===== src/rtl/alu_op_sequencer.sv =====
// Fetch/execute control-step sequencer for ALU instructions (T0..T6 strobes).
// Define SEQ_HILO_EN to build the mul/div class (T6, LOin/HIin/ZHighOut).
module alu_op_sequencer #(
   parameter int NUM_REGS = 16,
   parameter int OPW      = 5,
   localparam int RW      = (NUM_REGS > 1) ? $clog2(NUM_REGS) : 1
) (
   input  logic                clock,
   input  logic                clear,
   input  logic                start,
   input  logic                mem_ready,
   input  logic [31:0]         ir,
   output logic [NUM_REGS-1:0] Rin,
   output logic [NUM_REGS-1:0] Rout,
   output logic                PCout,
   output logic                PCin,
   output logic                incPC,
   output logic                MARin,
   output logic                MDRin,
   output logic                MDRout,
   output logic                read,
   output logic                IRin,
   output logic                Yin,
   output logic                Zin,
   output logic                ZLowOut,
   output logic                ZHighOut,
   output logic                HIin,
   output logic                LOin,
   output logic [OPW-1:0]      opcode,
   output logic                busy,
   output logic                done,
   output logic                illegal
);

   // T1W is the memory-wait copy of T1 without PCin, keeping the machine Moore.
   typedef enum logic [3:0] {
      S_IDLE, S_T0, S_T1, S_T1W, S_T2, S_T3, S_T4, S_T5,
`ifdef SEQ_HILO_EN
      S_T6,
`endif
      S_DONE
   } state_t;

   state_t r_state;
   state_t w_next;

   logic [OPW-1:0] w_opc;
   logic [RW-1:0]  w_ra, w_rb, w_rc;
   logic           w_raOk, w_rbOk, w_rcOk;
   logic           w_binOk, w_unOk, w_mdOk;
   logic           w_unused;

   assign w_opc    = ir[31 -: OPW];
   assign w_ra     = ir[31-OPW -: RW];
   assign w_rb     = ir[31-OPW-RW -: RW];
   assign w_rc     = ir[31-OPW-2*RW -: RW];
   assign w_unused = ^ir[31-OPW-3*RW:0];

   assign w_raOk = ({1'b0, w_ra} < (RW+1)'(NUM_REGS));
   assign w_rbOk = ({1'b0, w_rb} < (RW+1)'(NUM_REGS));
   assign w_rcOk = ({1'b0, w_rc} < (RW+1)'(NUM_REGS));

   assign w_binOk = (w_opc >= OPW'(3)) && (w_opc <= OPW'(14)) && w_raOk && w_rbOk && w_rcOk;
   assign w_unOk  = ((w_opc == OPW'(17)) || (w_opc == OPW'(18))) && w_raOk && w_rbOk;
`ifdef SEQ_HILO_EN
   assign w_mdOk  = ((w_opc == OPW'(15)) || (w_opc == OPW'(16))) && w_rbOk && w_rcOk;
`else
   assign w_mdOk  = 1'b0;
`endif

   function automatic logic [NUM_REGS-1:0] oneHot(input logic [RW-1:0] idx);
      return NUM_REGS'(1) << idx;
   endfunction

   always_ff @(posedge clock or negedge clear) begin
      if (!clear) r_state <= S_IDLE;
      else        r_state <= w_next;
   end

   always_comb begin
      w_next = r_state;
      case (r_state)
         S_IDLE:      if (start) w_next = S_T0;
         S_T0:        w_next = S_T1;
         S_T1, S_T1W: w_next = mem_ready ? S_T2 : S_T1W;
         S_T2:        w_next = S_T3;
         S_T3: begin
            if (w_binOk || w_mdOk) w_next = S_T4;
            else if (w_unOk)       w_next = S_T5;
            else                   w_next = S_IDLE;
         end
         S_T4:        w_next = S_T5;
`ifdef SEQ_HILO_EN
         S_T5:        w_next = w_mdOk ? S_T6 : S_DONE;
         S_T6:        w_next = S_DONE;
`else
         S_T5:        w_next = S_DONE;
`endif
         S_DONE:      w_next = S_IDLE;
         default:     w_next = S_IDLE;
      endcase
   end

   always_comb begin
      Rin     = '0;
      Rout    = '0;
      PCout   = 1'b0;
      PCin    = 1'b0;
      incPC   = 1'b0;
      MARin   = 1'b0;
      MDRin   = 1'b0;
      MDRout  = 1'b0;
      read    = 1'b0;
      IRin    = 1'b0;
      Yin     = 1'b0;
      Zin     = 1'b0;
      ZLowOut = 1'b0;
`ifdef SEQ_HILO_EN
      ZHighOut = 1'b0;
      HIin     = 1'b0;
      LOin     = 1'b0;
`endif
      opcode  = '0;
      busy    = (r_state != S_IDLE);
      done    = 1'b0;
      illegal = 1'b0;
      case (r_state)
         S_T0: begin
            PCout = 1'b1;
            MARin = 1'b1;
            incPC = 1'b1;
            Zin   = 1'b1;
         end
         S_T1, S_T1W: begin
            ZLowOut = 1'b1;
            PCin    = (r_state == S_T1);
            read    = 1'b1;
            MDRin   = 1'b1;
         end
         S_T2: begin
            MDRout = 1'b1;
            IRin   = 1'b1;
         end
         S_T3: begin
            if (w_unOk) begin
               Rout   = oneHot(w_rb);
               opcode = w_opc;
               Zin    = 1'b1;
            end else if (w_binOk || w_mdOk) begin
               Rout = oneHot(w_rb);
               Yin  = 1'b1;
            end else begin
               illegal = 1'b1;
            end
         end
         S_T4: begin
            Rout   = oneHot(w_rc);
            opcode = w_opc;
            Zin    = 1'b1;
         end
         S_T5: begin
            ZLowOut = 1'b1;
`ifdef SEQ_HILO_EN
            if (w_mdOk) LOin = 1'b1;
            else        Rin  = oneHot(w_ra);
`else
            Rin = oneHot(w_ra);
`endif
         end
`ifdef SEQ_HILO_EN
         S_T6: begin
            ZHighOut = 1'b1;
            HIin     = 1'b1;
         end
`endif
         S_DONE:  done = 1'b1;
         default: ;
      endcase
   end

`ifndef SEQ_HILO_EN
   assign ZHighOut = 1'b0;
   assign HIin     = 1'b0;
   assign LOin     = 1'b0;
`endif

endmodule


===== config.mk =====
export PLATFORM = ihp-sg13g2
export DESIGN_NAME = alu_op_sequencer
export DESIGN_NICKNAME = d
export VERILOG_FILES = /design/src/rtl/alu_op_sequencer.sv
export SDC_FILE = /design/constraint.sdc
export NUM_CORES = 1
export LEC_CHECK = 0
export BUFFER_PORTS_ARGS = -buffer_cell sg13g2_buf_2
export CORE_MARGIN = 30
export CORE_UTILIZATION = 41
export DETAILED_ROUTE_END_ITERATION = 10
export PLACE_DENSITY = 0.83
export RECOVER_POWER = 25
export SLEW_MARGIN = 20
export SYNTH_ARGS = -nofsm -noshare
export SYNTH_HDL_FRONTEND = slang
export SYNTH_SLANG_ARGS = --single-unit

===== constraint.sdc =====
create_clock -name clock -period 1.1 [get_ports clock]
set_input_delay 0.165 -clock clock [delete_from_list [all_inputs] [get_ports clock]]
set_output_delay 0.165 -clock clock [all_outputs]
set_load 0.03 [all_outputs]

===== ihp-sg13g2_excerpts/config.mk =====
# Excerpt of ihp-sg13g2/config.mk
# A value set with ?= is a default, which the design's own settings replace.
export DONT_USE_CELLS += \
sg13g2_lgcp_1 \
sg13g2_sighold \
sg13g2_slgcp_1 \
sg13g2_dfrbp_2
export CORE_MARGIN ?= 17.5
export PLACE_DENSITY ?= 0.65
export MIN_ROUTING_LAYER    ?= Metal2
export MAX_ROUTING_LAYER    ?= Metal5

===== ihp-sg13g2_excerpts/tech.lef =====
# Excerpt of ihp-sg13g2/lef/sg13g2_tech.lef
LAYER Metal1
  TYPE ROUTING ;
  DIRECTION HORIZONTAL ;
  PITCH 0.42 ;
  WIDTH 0.16 ;
END Metal1
LAYER Metal2
  TYPE ROUTING ;
  DIRECTION VERTICAL ;
  PITCH 0.48 ;
  WIDTH 0.20 ;
END Metal2
LAYER Metal3
  TYPE ROUTING ;
  DIRECTION HORIZONTAL ;
  PITCH 0.42 ;
  WIDTH 0.20 ;
END Metal3
LAYER Metal4
  TYPE ROUTING ;
  DIRECTION VERTICAL ;
  PITCH 0.48 ;
  WIDTH 0.20 ;
END Metal4
LAYER Metal5
  TYPE ROUTING ;
  DIRECTION HORIZONTAL ;
  PITCH 0.42 ;
  WIDTH 0.20 ;
END Metal5
# Excerpt of ihp-sg13g2/lef/sg13g2_stdcell.lef
SITE CoreSite
  CLASS CORE ;
  SIZE 0.48 BY 3.78 ;
END CoreSite

===== ihp-sg13g2_excerpts/setRC.tcl =====
# Excerpt of ihp-sg13g2/setRC.tcl
# kohm/um and pF/um, for estimates until the routed wires are extracted.
set_layer_rc -layer Metal2 -resistance 2.53519E-03 -capacitance 1.69121E-04
set_layer_rc -layer Metal3 -resistance 1.54329E-03 -capacitance 1.82832E-04
set_layer_rc -layer Metal4 -resistance 6.31424E-04 -capacitance 1.66454E-04
set_layer_rc -layer Metal5 -resistance 6.84051E-04 -capacitance 8.57431E-05
set_wire_rc -signal -resistance 2.07259E-03 -capacitance 1.73072E-04
set_wire_rc -clock -resistance 2.48603E-03 -capacitance 1.44812E-04

===== ihp-sg13g2_excerpts/cells.lib =====
/* Parts of the Liberty data used for synthesis and timing (excerpt, values as in the source).
   Cells: for some kinds of gate, the type with the most instances after synthesis of the first run.
   It also covers part of the worst setup path after synthesis of the first run. Delay tables are
   given for some arcs of that path, cut to the rows and columns near its slews and loads. The other
   tables are samples, cut to their first index points. Other cells, attributes and tables are
   omitted. */
/* ihp-sg13g2/lib/sg13g2_stdcell_typ_1p20V_25C.lib */
library (sg13g2_stdcell_typ_1p20V_25C) {
  delay_model : table_lookup;
  capacitive_load_unit (1,pf);
  leakage_power_unit : "1pW";
  time_unit : "1ns";
  voltage_unit : "1V";
  nom_temperature : 25;
  nom_voltage : 1.2;
  operating_conditions (sg13g2_stdcell_typ_1p20V_25C) {
    process : 1;
    temperature : 25;
    voltage : 1.2;
  }
  power_lut_template (POWER_7x7ds1) {
    variable_1 : input_transition_time;
    variable_2 : total_output_net_capacitance;
  }
  lu_table_template (TIMING_DELAY_7x7ds1) {
    variable_1 : input_net_transition;
    variable_2 : total_output_net_capacitance;
  }
  cell (sg13g2_and2_1) {
    area : 9.072;
    pin (X) {
      direction : "output";
      function : "(A*B)";
      timing () {
        related_pin : "B";
        timing_sense : positive_unate;
        timing_type : combinational;
        cell_rise (TIMING_DELAY_7x7ds1) {
          index_1 ("0.0186, 0.0966, 0.174, 0.3294");
          index_2 ("0.001, 0.0234");
          values ( \
            "0.0708644, 0.139707", \
            "0.101782, 0.171414", \
            "0.12286, 0.19369", \
            "0.153264, 0.226618" \
          );
        }
      }
    }
    pin (A) {
      direction : "input";
      capacitance : 0.00254256;
      rise_capacitance : 0.00254437;
      fall_capacitance : 0.00254074;
    }
    pin (B) {
      direction : "input";
      capacitance : 0.00253612;
      rise_capacitance : 0.0025895;
      fall_capacitance : 0.00248274;
    }
  }
  cell (sg13g2_buf_4) {
    area : 14.5152;
    pin (X) {
      direction : "output";
      function : "A";
      timing () {
        related_pin : "A";
        timing_sense : positive_unate;
        timing_type : combinational;
        cell_fall (TIMING_DELAY_7x7ds1) {
          index_1 ("0.0186, 0.0966, 0.174");
          index_2 ("0.001, 0.0936, 0.156");
          values ( \
            "0.0624446, 0.126646, 0.162059", \
            "0.0998451, 0.165055, 0.200625", \
            "0.124525, 0.191821, 0.227359" \
          );
        }
      }
    }
    pin (A) {
      direction : "input";
      capacitance : 0.00370215;
      rise_capacitance : 0.0038592;
      fall_capacitance : 0.00354511;
    }
  }
  cell (sg13g2_buf_8) {
    area : 23.5872;
    pin (X) {
      direction : "output";
      function : "A";
      timing () {
        related_pin : "A";
        timing_sense : positive_unate;
        timing_type : combinational;
        cell_fall (TIMING_DELAY_7x7ds1) {
          index_1 ("0.0186, 0.0966");
          index_2 ("0.001, 0.1872");
          values ( \
            "0.0630408, 0.128584", \
            "0.100198, 0.166951" \
          );
        }
      }
    }
    pin (A) {
      direction : "input";
      capacitance : 0.00856578;
      rise_capacitance : 0.00870885;
      fall_capacitance : 0.00842272;
    }
  }
  cell (sg13g2_dfrbpq_1) {
    area : 48.9888;
    pin (Q) {
      direction : "output";
      function : "IQ";
      timing () {
        related_pin : "CLK";
        timing_sense : non_unate;
        timing_type : rising_edge;
        cell_rise (TIMING_DELAY_7x7ds1) {
          index_1 ("0.0186, 0.0966");
          index_2 ("0.001, 0.0234, 0.039");
          values ( \
            "0.156312, 0.221556, 0.264872", \
            "0.193883, 0.259702, 0.303134" \
          );
        }
      }
    }
    pin (CLK) {
      direction : "input";
      capacitance : 0.00276968;
      rise_capacitance : 0.00296935;
      fall_capacitance : 0.00253673;
    }
    pin (D) {
      direction : "input";
      capacitance : 0.00141962;
      rise_capacitance : 0.00140953;
      fall_capacitance : 0.00142972;
    }
    pin (RESET_B) {
      direction : "input";
      capacitance : 0.00508666;
      rise_capacitance : 0.00509659;
      fall_capacitance : 0.00507838;
    }
    ff (IQ,IQN) {
      clear : "RESET_B'";
      clocked_on : "CLK";
      next_state : "D";
    }
  }
  cell (sg13g2_nand2_1) {
    area : 7.2576;
    cell_leakage_power : 81.2456;
    pin (Y) {
      direction : "output";
      function : "!(A*B)";
      internal_power () {
        related_pin : "B";
        rise_power (POWER_7x7ds1) {
          index_1 ("0.0186, 0.0966");
          index_2 ("0.001, 0.0234");
          values ( \
            "0.00191815, 0.00206323", \
            "0.00176814, 0.00192937" \
          );
        }
      }
    }
    pin (A) {
      direction : "input";
      capacitance : 0.00288593;
      rise_capacitance : 0.00292764;
      fall_capacitance : 0.00284422;
    }
    pin (B) {
      direction : "input";
      capacitance : 0.00297812;
      rise_capacitance : 0.00309603;
      fall_capacitance : 0.0028602;
    }
  }
  cell (sg13g2_nand3_1) {
    area : 9.072;
    pin (Y) {
      direction : "output";
      function : "!(A*B*C)";
      timing () {
        related_pin : "A";
        timing_sense : negative_unate;
        timing_type : combinational;
        cell_fall (TIMING_DELAY_7x7ds1) {
          index_1 ("0.0186, 0.0966");
          index_2 ("0.001, 0.0234");
          values ( \
            "0.0439296, 0.180243", \
            "0.0694206, 0.217081" \
          );
        }
      }
    }
    pin (A) {
      direction : "input";
      capacitance : 0.00287977;
      rise_capacitance : 0.00291574;
      fall_capacitance : 0.0028438;
    }
    pin (B) {
      direction : "input";
      capacitance : 0.00300949;
      rise_capacitance : 0.00311491;
      fall_capacitance : 0.00290407;
    }
    pin (C) {
      direction : "input";
      capacitance : 0.00297917;
      rise_capacitance : 0.00310025;
      fall_capacitance : 0.00285809;
    }
  }
  cell (sg13g2_nor2_1) {
    area : 7.2576;
    cell_leakage_power : 82.9235;
    pin (Y) {
      direction : "output";
      function : "!(A+B)";
    }
    pin (A) {
      direction : "input";
      capacitance : 0.00304068;
      rise_capacitance : 0.00301218;
      fall_capacitance : 0.00306918;
    }
    pin (B) {
      direction : "input";
      capacitance : 0.00291906;
      rise_capacitance : 0.00299277;
      fall_capacitance : 0.00284534;
    }
  }
  cell (sg13g2_nor2b_1) {
    area : 9.072;
    pin (Y) {
      direction : "output";
      function : "!(A+!B_N)";
      timing () {
        related_pin : "B_N";
        timing_sense : positive_unate;
        timing_type : combinational;
        cell_rise (TIMING_DELAY_7x7ds1) {
          index_1 ("0.0186, 0.0966, 0.174");
          index_2 ("0.001, 0.0234");
          values ( \
            "0.0718906, 0.203199", \
            "0.105429, 0.236985", \
            "0.126989, 0.258726" \
          );
        }
      }
    }
    pin (A) {
      direction : "input";
      capacitance : 0.00292348;
      rise_capacitance : 0.00299738;
      fall_capacitance : 0.00284958;
    }
    pin (B_N) {
      direction : "input";
      capacitance : 0.00226593;
      rise_capacitance : 0.00229613;
      fall_capacitance : 0.00223574;
    }
  }
  cell (sg13g2_o21ai_1) {
    area : 9.072;
    cell_leakage_power : 126.64;
    pin (Y) {
      direction : "output";
      function : "!((A1+A2)*B1)";
      timing () {
        related_pin : "A1";
        timing_sense : negative_unate;
        timing_type : combinational;
        cell_rise (TIMING_DELAY_7x7ds1) {
          index_1 ("0.0186, 0.0966, 0.174");
          index_2 ("0.001, 0.0234, 0.039, 0.0648");
          values ( \
            "0.0668415, 0.223627, 0.330984, 0.508018", \
            "0.0953483, 0.256032, 0.363672, 0.540956", \
            "0.113884, 0.283765, 0.391799, 0.569293" \
          );
        }
      }
      internal_power () {
        related_pin : "B1";
        rise_power (POWER_7x7ds1) {
          index_1 ("0.0186, 0.0966");
          index_2 ("0.001, 0.0234");
          values ( \
            "0.00172614, 0.00224959", \
            "0.00156982, 0.00200902" \
          );
        }
      }
    }
    pin (A1) {
      direction : "input";
      capacitance : 0.00337155;
      rise_capacitance : 0.00346418;
      fall_capacitance : 0.00327892;
    }
    pin (A2) {
      direction : "input";
      capacitance : 0.0033406;
      rise_capacitance : 0.00352754;
      fall_capacitance : 0.00315366;
    }
    pin (B1) {
      direction : "input";
      capacitance : 0.00320963;
      rise_capacitance : 0.00329962;
      fall_capacitance : 0.00311964;
    }
  }
}

After elaboration in Yosys (flattened, before gate mapping)
Index checks and enable logic that the tools add are counted. W data, S select, Z words.

Logic and storage cells: 49. Output and inout bits: 54. Bits of input ports: 36. Register bits: 4.

Reduce and logical (&&, ||, !) cells: 7. $lt $le $gt $ge: 2. Shift-type cells: 3. Equal/unequal tests: 11. Multiplexer cells: 25.

Operator list (number): $mux W16 (3); $shl A1 B4 Y16 const A (3); $pmux W16 S2 (1); $pmux W4 S7 (1); $eq A4 B3 Y1 const B (4); $mux W1 (13); $eq A5 B5 Y1 const B (2); $pmux W5 S2 (1); $mux W3 (3); $eq A4 B2 Y1 const B (2); $ge A5 B2 Y1 const B (1); $le A5 B4 Y1 const B (1); $mux W5 (1); $eq A4 B1 Y1 const B (1); $eq A4 B4 Y1 const B (1); $logic_not A4 Y1 (1); $mux W4 (1); $reduce_bool A4 Y1 (1); $reduce_or A2 Y1 (2); $reduce_or A3 Y1 (1); $ne A2 B2 Y1 const B (1); $pmux W1 S2 (1); $logic_and A1 B1 Y1 (1); $logic_or A1 B1 Y1 (1).

Longest topological paths before layout
Gate-level depths: netlist of the first run.

Depth in word-level cells: 5. Gate-level depth with buffers: 7. Gate-level depth less buffers: 5.

Least setup slack after synthesis of the first run
Ideal clock, no wire load.

Kind: flip-flop to output port. Start point: register r_state[0]. End point: output Rout[10]. Data required time: 0.935 ns. Slack: -0.109 ns. Arrival: 1.044 ns. Stages on the path, launching flop included: 7. Cells stage by stage: dfrbpq_1 -> nor2b_1 -> and2_1 -> nand3_1 -> buf_4 -> buf_8 -> o21ai_1.

Longest elaborated chain between the ends: 2. Elaborated cells between the ends (all ways): 3.

Ends and longest elaborated chain: start: declaration (line 44) `state_t r_state;`; start signal: assignment (line 77) `else r_state <= w_next;`; $eq A4 B3 Y1 (line 127) `case (r_state)`; $pmux W16 S2 * (line 127); end: declaration (line 14) `output logic [NUM_REGS-1:0] Rout,`.

Mark *: on every way between the ends. The rest lies on a longest branch, timed or not.

Worst setup path in the final report of the first run
Start point: register r_state[2]. End point: output Rin[3].

Longest elaborated chain between the ends: 2.

Ends and longest elaborated chain: $eq A4 B3 Y1 (line 127); $mux W16 (line 127); end: declaration (line 13) `output logic [NUM_REGS-1:0] Rin,`.

No other way between the ends.

Cells and area after synthesis of the first run, for the excerpt's cell types
Instances and area: nand2_1 (number 30, total area 217.7 µm²); o21ai_1 (number 21, total area 190.5 µm²); nor2_1 (number 20, total area 145.2 µm²); nand3_1 (number 14, total area 127.0 µm²); nor2b_1 (number 12, total area 108.9 µm²); and2_1 (number 8, total area 72.6 µm²); dfrbpq_1 (number 4, total area 196.0 µm²); buf_8 (number 3, total area 70.8 µm²); buf_4 (number 1, total area 14.5 µm²); other types (17) (number 53, total area 495.3 µm²); all cells (number 166, total area 1638.3 µm²).

Cell delays on the worst setup path before layout of the first run
Ideal clock, no wire load.

Kind: flip-flop to output port. Launch clock arrival: 0.0000 ns.

Arc by arc: dfrbpq_1 (timing arc CLK->Q, transitions rise->rise, input slew 0.0000 ns, output load 0.0255 pF, arc delay 0.2184 ns, arrival at the output 0.2184 ns); nor2b_1 (timing arc B_N->Y, transitions rise->rise, input slew 0.1116 ns, output load 0.0119 pF, arc delay 0.1737 ns, arrival at the output 0.3920 ns); and2_1 (timing arc B->X, transitions rise->rise, input slew 0.1162 ns, output load 0.0059 pF, arc delay 0.1224 ns, arrival at the output 0.5144 ns); nand3_1 (timing arc A->Y, transitions rise->fall, input slew 0.0397 ns, output load 0.0036 pF, arc delay 0.0666 ns, arrival at the output 0.5811 ns); buf_4 (timing arc A->X, transitions fall->fall, input slew 0.0705 ns, output load 0.0281 pF, arc delay 0.1063 ns, arrival at the output 0.6874 ns); buf_8 (timing arc A->X, transitions fall->fall, input slew 0.0376 ns, output load 0.0328 pF, arc delay 0.0833 ns, arrival at the output 0.7707 ns); o21ai_1 (timing arc A1->Y, transitions fall->rise, input slew 0.0284 ns, output load 0.0300 pF, arc delay 0.2731 ns, arrival at the output 1.0438 ns).

Arrival: 1.0438 ns. Data required time: 0.9350 ns. Slack: -0.1088 ns.

==> impl_metrics.yaml, run 1 <==
setup_path:
  cp.arrival_ps: 1200
  criticalPathCategory: "flop to output pin"
  start_kind: "flop"
  required_ps: 940
  worstPathMaxFanout: 4
  worstSetupEndpointType: "output pin"
sta:
  setup_violations: 41
  final_hold_viol_count: 0
  timing.final.crit_share_pct: 124
  tightest_slew_ps: 214
  maxSlewViolCount: 0
  setup_ws_ps: -264
  skew_ps: 3.23
  rsz0062_at_grt: "true"
  period_needed_ps: 1360
  drv_fanout: 0
  clock.fmax_mhz: 733
  slew-limit-headroom_pct: 91.5
routing:
  drt-total-wl_um: 8940
  postRouteAntennaNets: 0
  drt-initial-drc-count: 173
  wl_per_cell_um: 31.4
  wl_metal3_um: 3160
  drc_errors: 0
  drt-metal2-wl_um: 4410
  vias_per_cell: 6.24
  dr_wl_metal4_um: 1370
  firstDrtPassIters: 4
  via_count: 1779
synth:
  synth_area_leaders: "nand2_1 (13%), dfrbpq_1 (12%), o21ai_1 (12%)"
  yosys.area.top_type_share_pct: 13.3
  synth_top_cell_by_area: "nand2_1"
  synth-seq-cells: 4
  netlist_instances: 166
  synth.top_cells.by_count: "nand2_1 (30), o21ai_1 (21), nor2_1 (20)"
  avgSynthCellArea_um2: 9.87
  ys_warn_count: 1
  syn_area_um2: 1640
  yosysUniqueCellTypes: 26
  ys_seq_area_share_pct: 12.0
  synth_most_common_cell: "nand2_1"
  synth_flop_cell: "dfrbpq_1"
floorplanning:
  die_w_um: 123
  num_rows: 16
  tapCellCount: 0
  die_height_um: 123
  die-area_um2: 15200
  io_pins: 90
  start_util_pct: 43.1
  core_um2: 3800
clock_network:
  htreeDepth: 1
  cts_root_buffer: "buf_2"
  cts_tree: "built"
  cts.sinks: 4
  clk_pin_slew_ps: 30
  clockBufferDepth: 2
  clkLatencyLatePin_ps: 140
  cts_buffers: 3
  ctsHoldBuffers: 0
place:
  dp_hpwl_um: 5500
  pre_cts_ws_ps: -109
  port_buffers: 71
  routabilityCongestion: 0.574
cells_and_area:
  seq_area_um2: 198
  num_antenna_cells: 0
  reg.largest.list: "r_state: 4 flops"
  largest-register: "r_state"
  fin_nets: 323
  drive_above_1_share_pct: 46.7
  largest_reg_flops: 4
  num-fill-cells: 146
  area_growth_pct: 94.9
  multi_input_area_um2: 1400
global_routing:
  grt_max_degree: 9
  antenna_found_initial: 0
  grt-ovfl-total: 0
  grt_pass1_wl_um: 11000
  grt_util_all_layers_pct: 6.59
  grt_pass1_vias: 1519
pwr:
  vdd.ir_drop.worst_uv: 7270
  power_density_nw_per_um2: 653
  p_leak_uw: 0.0764
  p_total_uw: 2090
run:
  drv_cap: 0
status:
  violations: "negative setup slack"
  outcome: "complete, but fails checks"
worst_hold_path:
  hp-class: "input port to asynchronous set/reset pin"
critical path, cell delays in order (launching register included):
cell      delay, ps
dfrbpq_1        180
nor2b_2         140
nand3_1         170
buf_1           120
nor3_2           80
buf_2           120
nor2b_2         140
buf_8           110
through the flow:
| stage | setup TNS (ps) | area (µm²) | cells | utilization (%) | hold slack [ps] |
|---|---|---|---|---|---|
| 6_report | -8090 | 3190 | 285 | 84.0 | 257 |
| 5_1_grt | -10600 | 3190 | 285 | 84.0 | 265 |
| 4_1_cts | -4440 | 2950 | 280 | 77.6 | 219 |
| 3_5_place_dp | -1440 | 2490 | 266 | 65.4 | 363 |
| 3_3_place_gp | -1160 | 2490 | 266 | 65.4 | 362 |
| 2_1_floorplan | -1040 | 1670 | 168 | - | 262 |
layout make-up:
type / instances / share of cell area, %
clock buffer: 3 / 0.852
inverter: 10 / 1.82
multi-input combinational: 140 / 43.9
sequential: 4 / 6.19
tie: 3 / 0.682
timing repair buffer: 125 / 46.5
routing by layer:
metal / up-vias / share of wire, % / GRT usage, %
Metal1: 794 / - / -
Metal2: 830 / 49 / 18.2
Metal3: 155 / 35 / 8.36
Metal4: 0 / 15 / 1.13
Metal5: - / 0 / 0
kinds of logic after synthesis:
group	count (synthesis)	share of synthesized area, %
AND/OR/NAND/NOR	109	57.6
AO/OA/AOI/OAI	30	17.4
other	1	0.443
flip-flops	4	12.0
buffers and inverters	21	11.7
XOR/XNOR	1	0.886
final timing paths:
check | cells after the start | end | slack [ps] | startpoint
max in group asynchronous | 1 | r_state[1]$_DFFE_PN0P_ | 820 | clear
min reg2reg | 2 | r_state[2]$_DFFE_PN0P_ | 410 | r_state[3]$_DFFE_PN0P_
min | 1 | r_state[0]$_DFFE_PN0P_ | 260 | clear
max | 7 | Rin[3] | -260 | r_state[2]$_DFFE_PN0P_
min in group clock | 4 | r_state[0]$_DFFE_PN0P_ | 280 | mem_ready
max reg2reg | 11 | r_state[3]$_DFFE_PN0P_ | -190 | r_state[2]$_DFFE_PN0P_
repair_timing:
action                                  4_1_cts  5_1_grt
gates cloned                                  0        0
hold endpoints to repair                      0        0
resized for setup                            62       37
endpoints found under the setup margin       45       47
pin swaps                                    15       17
setup buffers                                11        7
where the power goes:
group / switching [µW] / internal (µW)
sequential: 50.1 / 294
combinational: 933 / 717
clock: 38.6 / 53.2
total: 1020 / 1060
cell usage in the layout, fill, tap and decap left out, drive strengths merged:
cell type and count:
a221oi 1, nor2b 13, and2 8, nand2 30
a21oi 5, nor4 8, a21o 1, nor2 20
buf 128, or2 2, nand3 14, inv 10
nand2b 4, xnor2 1, tielo 3, nor3 5
a22oi 2, nand4 3, o21ai 21, dfrbpq 4
nand3b 2
Note: power is estimated with default switching activity, not from simulation.
==> run 2: changes to the inputs <==
--- a/config.mk
+++ b/config.mk
@@ -6,7 +6,7 @@
 export NUM_CORES = 1
 export LEC_CHECK = 0
 export BUFFER_PORTS_ARGS = -buffer_cell sg13g2_buf_2
-export CORE_MARGIN = 30
+export CORE_MARGIN = 24
 export CORE_UTILIZATION = 41
 export DETAILED_ROUTE_END_ITERATION = 10
 export PLACE_DENSITY = 0.83
==> run 2 against run 1 <==
The flow still finishes with violations (negative setup slack). Worst hold slack is essentially flat. Count of clock-buffer cells in the layout is the same. Non-clock buffer count shrank 8. Sequential cell count is the same. Combinational power is essentially flat. Worst setup slack gained 26 ps. Clock skew grew 0.91 ps. Clock power is essentially flat. Die area shrank 19%.
==> impl_metrics.yaml, run 2 (synthesis results as in run 1) <==
pwr:
  power_frac_comb_pct: 79.7
  vdd.ir_drop.worst_uv: 8050
  pwr-share-clk_pct: 4.4
  p_total_uw: 2110
  p_leak_uw: 0.0815
  p_sw_uw: 990
  power_density_nw_per_um2: 678
  sequentialPowerShare_pct: 16.0
  internal_power_uw: 1120
  sw_frac_of_total_pct: 46.8
place:
  dp_hpwl_um: 4980
  pre_cts_ws_ps: -88.8
  port_buffers: 71
  routabilityCongestion: 0.565
  post_dp_cell_area_um2: 2440
clock_network:
  htreeDepth: 1
  cts_root_buffer: "buf_2"
  clkLatencyLatePin_ps: 140
  clk_pin_slew_ps: 40
  cts_buffers: 3
  clockBufferDepth: 2
  cts_tree: "built"
  cts.sinks: 4
setup_path:
  worstPathMaxFanout: 4
  worstRegToRegCells: 10
  worstSetupEndpointType: "output pin"
  r2r_start: "r_state[2]$_DFFE_PN0P_"
  timing.critical_path.from: "r_state[2]$_DFFE_PN0P_"
  required_ps: 940
  r2r_setup_slack_ps: 40
  endpoint: "Rin[5]"
  cp.arrival_ps: 1170
  start_kind: "flop"
  r2r_end: "r_state[3]$_DFFE_PN0P_"
  criticalPathCategory: "flop to output pin"
sta:
  skew_ps: 4.15
  maxSlewViolCount: 0
  tightest_slew_ps: 226
  final_hold_viol_count: 0
  setup_violations: 39
  timing.final.crit_share_pct: 122
  drv_fanout: 0
  rsz0062_at_grt: "true"
  setup_ws_ps: -238
  clock.fmax_mhz: 747
  fin_tns_setup_ps: -5770
  period_needed_ps: 1340
  slew-limit-headroom_pct: 91.0
global_routing:
  antenna_found_initial: 0
  grt_util_all_layers_pct: 7.32
  grt_pass1_wl_um: 9970
  grt_max_degree: 9
  grt_pass1_vias: 1460
  grt-ovfl-total: 0
cells_and_area:
  drive_above_1_share_pct: 46.2
  reg.largest.list: "r_state: 4 flops"
  fin_nets: 315
  largest-register: "r_state"
  layout_commonest_cell: "buf_2"
  num-fill-cells: 151
  final_core_util_pct: 82.0
  largest_reg_flops: 4
  layout_common_cells: "buf_2 (55), buf_1 (31), buf_8 (26)"
  area_growth_pct: 90.4
  num_antenna_cells: 0
  design_area_um2: 3120
floorplanning:
  die_height_um: 111
  core_um2: 3800
  num_rows: 16
  die-area_um2: 12400
  tapCellCount: 0
  start_util_pct: 43.1
  io_pins: 90
  die_w_um: 111
routing:
  dr_wl_metal4_um: 821
  via_count: 1603
  drc_errors: 0
  drt-metal2-wl_um: 4030
  drt-initial-drc-count: 238
  drt-total-wl_um: 7470
  wl_metal3_um: 2620
  vias_per_cell: 5.79
  firstDrtPassIters: 4
  postRouteAntennaNets: 0
  top_layer: "Metal4"
  wl_per_cell_um: 27.0
status:
  outcome: "complete, but fails checks"
  violations: "negative setup slack"
run:
  drv_cap: 0
worst_hold_path:
  hp-class: "input port to asynchronous set/reset pin"
-- run 2: worst min-delay path by stage --
stage | slack (ps) | cells past startpoint | end | startpoint
2_1_floorplan | 260 | 0 | r_state[0]$_DFFE_PN0P_ | clear
3_3_place_gp | 360 | 1 | r_state[3]$_DFFE_PN0P_ | clear
3_5_place_dp | 360 | 1 | r_state[3]$_DFFE_PN0P_ | clear
4_1_cts | 220 | 1 | r_state[3]$_DFFE_PN0P_ | clear
5_1_grt | 270 | 1 | r_state[2]$_DFFE_PN0P_ | clear
6_report | 260 | 1 | r_state[2]$_DFFE_PN0P_ | clear
-- run 2: cell type report --
cell class | instances | area (µm²) | share of cell area (%)
tie | 3 | 21.8 | 0.698
clock buffer | 3 | 27.2 | 0.873
inverter | 10 | 63.5 | 2.04
multi-input combinational | 140 | 1380 | 44.3
sequential | 4 | 200 | 6.40
timing repair buffer | 117 | 1430 | 45.7
-- run 2: metal layers --
| layer | track usage (%) | vias up |
|---|---|---|
| Metal1 | - | 778 |
| Metal2 | 20.7 | 724 |
| Metal3 | 9.32 | 101 |
| Metal4 | 0.733 | 0 |
| Metal5 | 0 | - |
-- run 2: critical path: stages, from the launching register on --
cell      delay [ps]
dfrbpq_2         190
nor2b_2          140
nand3_1          100
buf_4            100
inv_4             40
nand3b_1         200
nor2_1           120
buf_2            150
-- run 2: power by group through the flow --
stage               Clock [µW]  Sequential [µW]  Combinational [µW]
CTS                       90.6              332                1300
global placement             0              325                1110
global route              98.7              343                1790
finish                    92.1              338                1680
detailed placement           0              330                1130
floorplan                    0              328                 775
-- run 2: stage by stage --
| stage | hold WS (ps) | instances |
|---|---|---|
| 6_report | 257 | 277 |
| 5_1_grt | 266 | 277 |
| 4_1_cts | 222 | 275 |
| 3_5_place_dp | 360 | 261 |
| 3_3_place_gp | 362 | 261 |
| 2_1_floorplan | 262 | 168 |
-- run 2: timing repair --
item | 4_1_cts | 5_1_grt
setup endpoints to repair | 43 | 50
resized for setup | 50 | 42
pin swaps | 20 | 10
hold buffers | 0 | 0
endpoints found under the hold margin | 0 | 0
setup buffers | 15 | 8
==> run 3: changes to the inputs <==
==> constraint.sdc (replaced) <==
create_clock -name clock -period 1.3 [get_ports clock]
set_input_delay 0.195 -clock clock [delete_from_list [all_inputs] [get_ports clock]]
set_output_delay 0.195 -clock clock [all_outputs]
set_load 0.03 [all_outputs]
==> run 3 against run 2 <==
The flow still finishes with violations (negative setup slack). Sequential cell count stayed put. Wire length shrank 21%. Critical path type unchanged. Combinational power down 41%. Register-to-register slack better by 360 ps. Largest cell class is now multi-input combinational cells. Utilization decreased by 17 points. Highest routed layer unchanged. Worst setup slack improved by 220 ps.
==> impl_metrics.yaml, run 3 (synthesis results as in run 1) <==
sta:
  clock.fmax_mhz: 758
  final_hold_viol_count: 0
  maxSlewViolCount: 0
  slew-limit-headroom_pct: 91.0
  rsz0062_at_grt: "true"
  tightest_slew_ps: 225
  fin_hold_ws_ps: 287
  timing.final.crit_share_pct: 101
  setup_ws_ps: -18.5
  drv_fanout: 0
  fin_tns_setup_ps: -54.9
  setup_violations: 5
  skew_ps: 2.86
  period_needed_ps: 1320
routing:
  firstDrtPassIters: 4
  top_layer: "Metal4"
  vias_per_cell: 5.39
  wl_metal3_um: 2270
  drc_errors: 0
  drt-total-wl_um: 5910
  drt-metal2-wl_um: 3490
  wl_per_cell_um: 23.2
  drt-initial-drc-count: 124
  postRouteAntennaNets: 0
  via_count: 1375
  dr_wl_metal4_um: 149
worst_hold_path:
  hp-class: "input port to asynchronous set/reset pin"
cells_and_area:
  layout_common_cells: "buf_2 (76), nand2_1 (30), o21ai_1 (21)"
  fin_nets: 293
  num-fill-cells: 218
  area_growth_pct: 52.0
  multi_input_area_um2: 1280
  largest-register: "r_state"
  drive_above_1_share_pct: 38.8
  seq_area_um2: 203
  design_area_um2: 2490
  num_antenna_cells: 0
  reg.largest.list: "r_state: 4 flops"
  largest_reg_flops: 4
  layout_commonest_cell: "buf_2"
run:
  drv_cap: 0
floorplanning:
  num_rows: 16
  io_pins: 90
  die-area_um2: 12400
  core_um2: 3800
  die_height_um: 111
  start_util_pct: 43.1
  die_w_um: 111
  tapCellCount: 0
clock_network:
  cts_root_buffer: "buf_2"
  cts_buffers: 3
  cts.sinks: 4
  clkLatencyLatePin_ps: 140
  cts_tree: "built"
  htreeDepth: 1
  clockBufferDepth: 2
  clk_pin_slew_ps: 30
  ctsHoldBuffers: 0
setup_path:
  timing.critical_path.from: "r_state[2]$_DFFE_PN0P_"
  worstPathMaxFanout: 4
  cp.arrival_ps: 1120
  start_kind: "flop"
  worstSetupEndpointType: "output pin"
  criticalPathCategory: "flop to output pin"
  r2r_start: "r_state[2]$_DFFE_PN0P_"
  required_ps: 1110
pwr:
  p_leak_uw: 0.0970
  pwr-share-clk_pct: 5.5
  p_total_uw: 1370
  sequentialPowerShare_pct: 22.0
  p_sw_uw: 697
  sw_frac_of_total_pct: 50.7
  vdd.ir_drop.worst_uv: 6780
  power_frac_comb_pct: 72.5
  power_density_nw_per_um2: 552
  internal_power_uw: 677
global_routing:
  grt-ovfl-total: 0
  antenna_found_initial: 0
  grt_pass1_wl_um: 8450
  grt_pass1_vias: 1318
  grt_max_degree: 9
  grt_util_all_layers_pct: 6.13
place:
  routabilityCongestion: 0.539
  pre_cts_ws_ps: 7.09
  dp_hpwl_um: 4700
  port_buffers: 71
  post_dp_cell_area_um2: 2260
status:
  outcome: "complete, but fails checks"
  violations: "negative setup slack"
run 3: changes by cell type in the layout (fill, tap and decap cells not counted), sizes merged:
cell | previous run | this run
buf | 120 | 98
run 3: cell type report:
cell class,count,share of cell area (%)
Multi-Input combinational cell,140,51.3
Timing Repair Buffer,95,36.3
Clock buffer,3,1.09
Tie cell,3,0.874
Sequential cell,4,8.16
Inverter,10,2.26
run 3: per-stage QoR:
stage               instances  utilization [%]
floorplan                 168                -
global placement          241             59.4
detailed placement        241             59.4
CTS                       250             62.3
global route              255             65.5
finish                    255             65.5
run 3: what timing repair did:
| action | in CTS | in global routing |
|---|---|---|
| pin swaps | 4 | 15 |
| setup endpoints to repair | 34 | 38 |
| setup buffers | 6 | 5 |
| resized for setup | 9 | 16 |
run 3: power by group through the flow:
stage / registers (µW) / logic (µW) / clock network (µW)
6_report: 302 / 997 / 75.8
5_1_grt: 309 / 1070 / 85.9
4_1_cts: 295 / 907 / 75.9
3_5_place_dp: 289 / 869 / 0
3_3_place_gp: 290 / 862 / 0
2_1_floorplan: 277 / 646 / 0
run 3: path summary, 6_finish.rpt:
path	end	slack, ps	cells after the start
max	Rin[5]	-20	6
min reg2reg	r_state[2]$_DFFE_PN0P_	300	1
max in group asynchronous	r_state[0]$_DFFE_PN0P_	990	1
min	r_state[1]$_DFFE_PN0P_	290	1
min in group clock	r_state[2]$_DFFE_PN0P_	290	3
max reg2reg	r_state[0]$_DFFE_PN0P_	400	5
run 3: critical path, stage by stage (launching register included):
cell,delay [ps]
dfrbpq_2,190
nor2b_2,130
nand3_1,130
inv_2,70
nand3b_1,220
nor2_1,110
buf_2,140
run 3: routing by layer:
| layer | track usage [%] | up-vias |
|---|---|---|
| Metal1 | - | 734 |
| Metal2 | 16.7 | 605 |
| Metal3 | 8.77 | 36 |
| Metal4 | 0 | 0 |
| Metal5 | 0 | - |
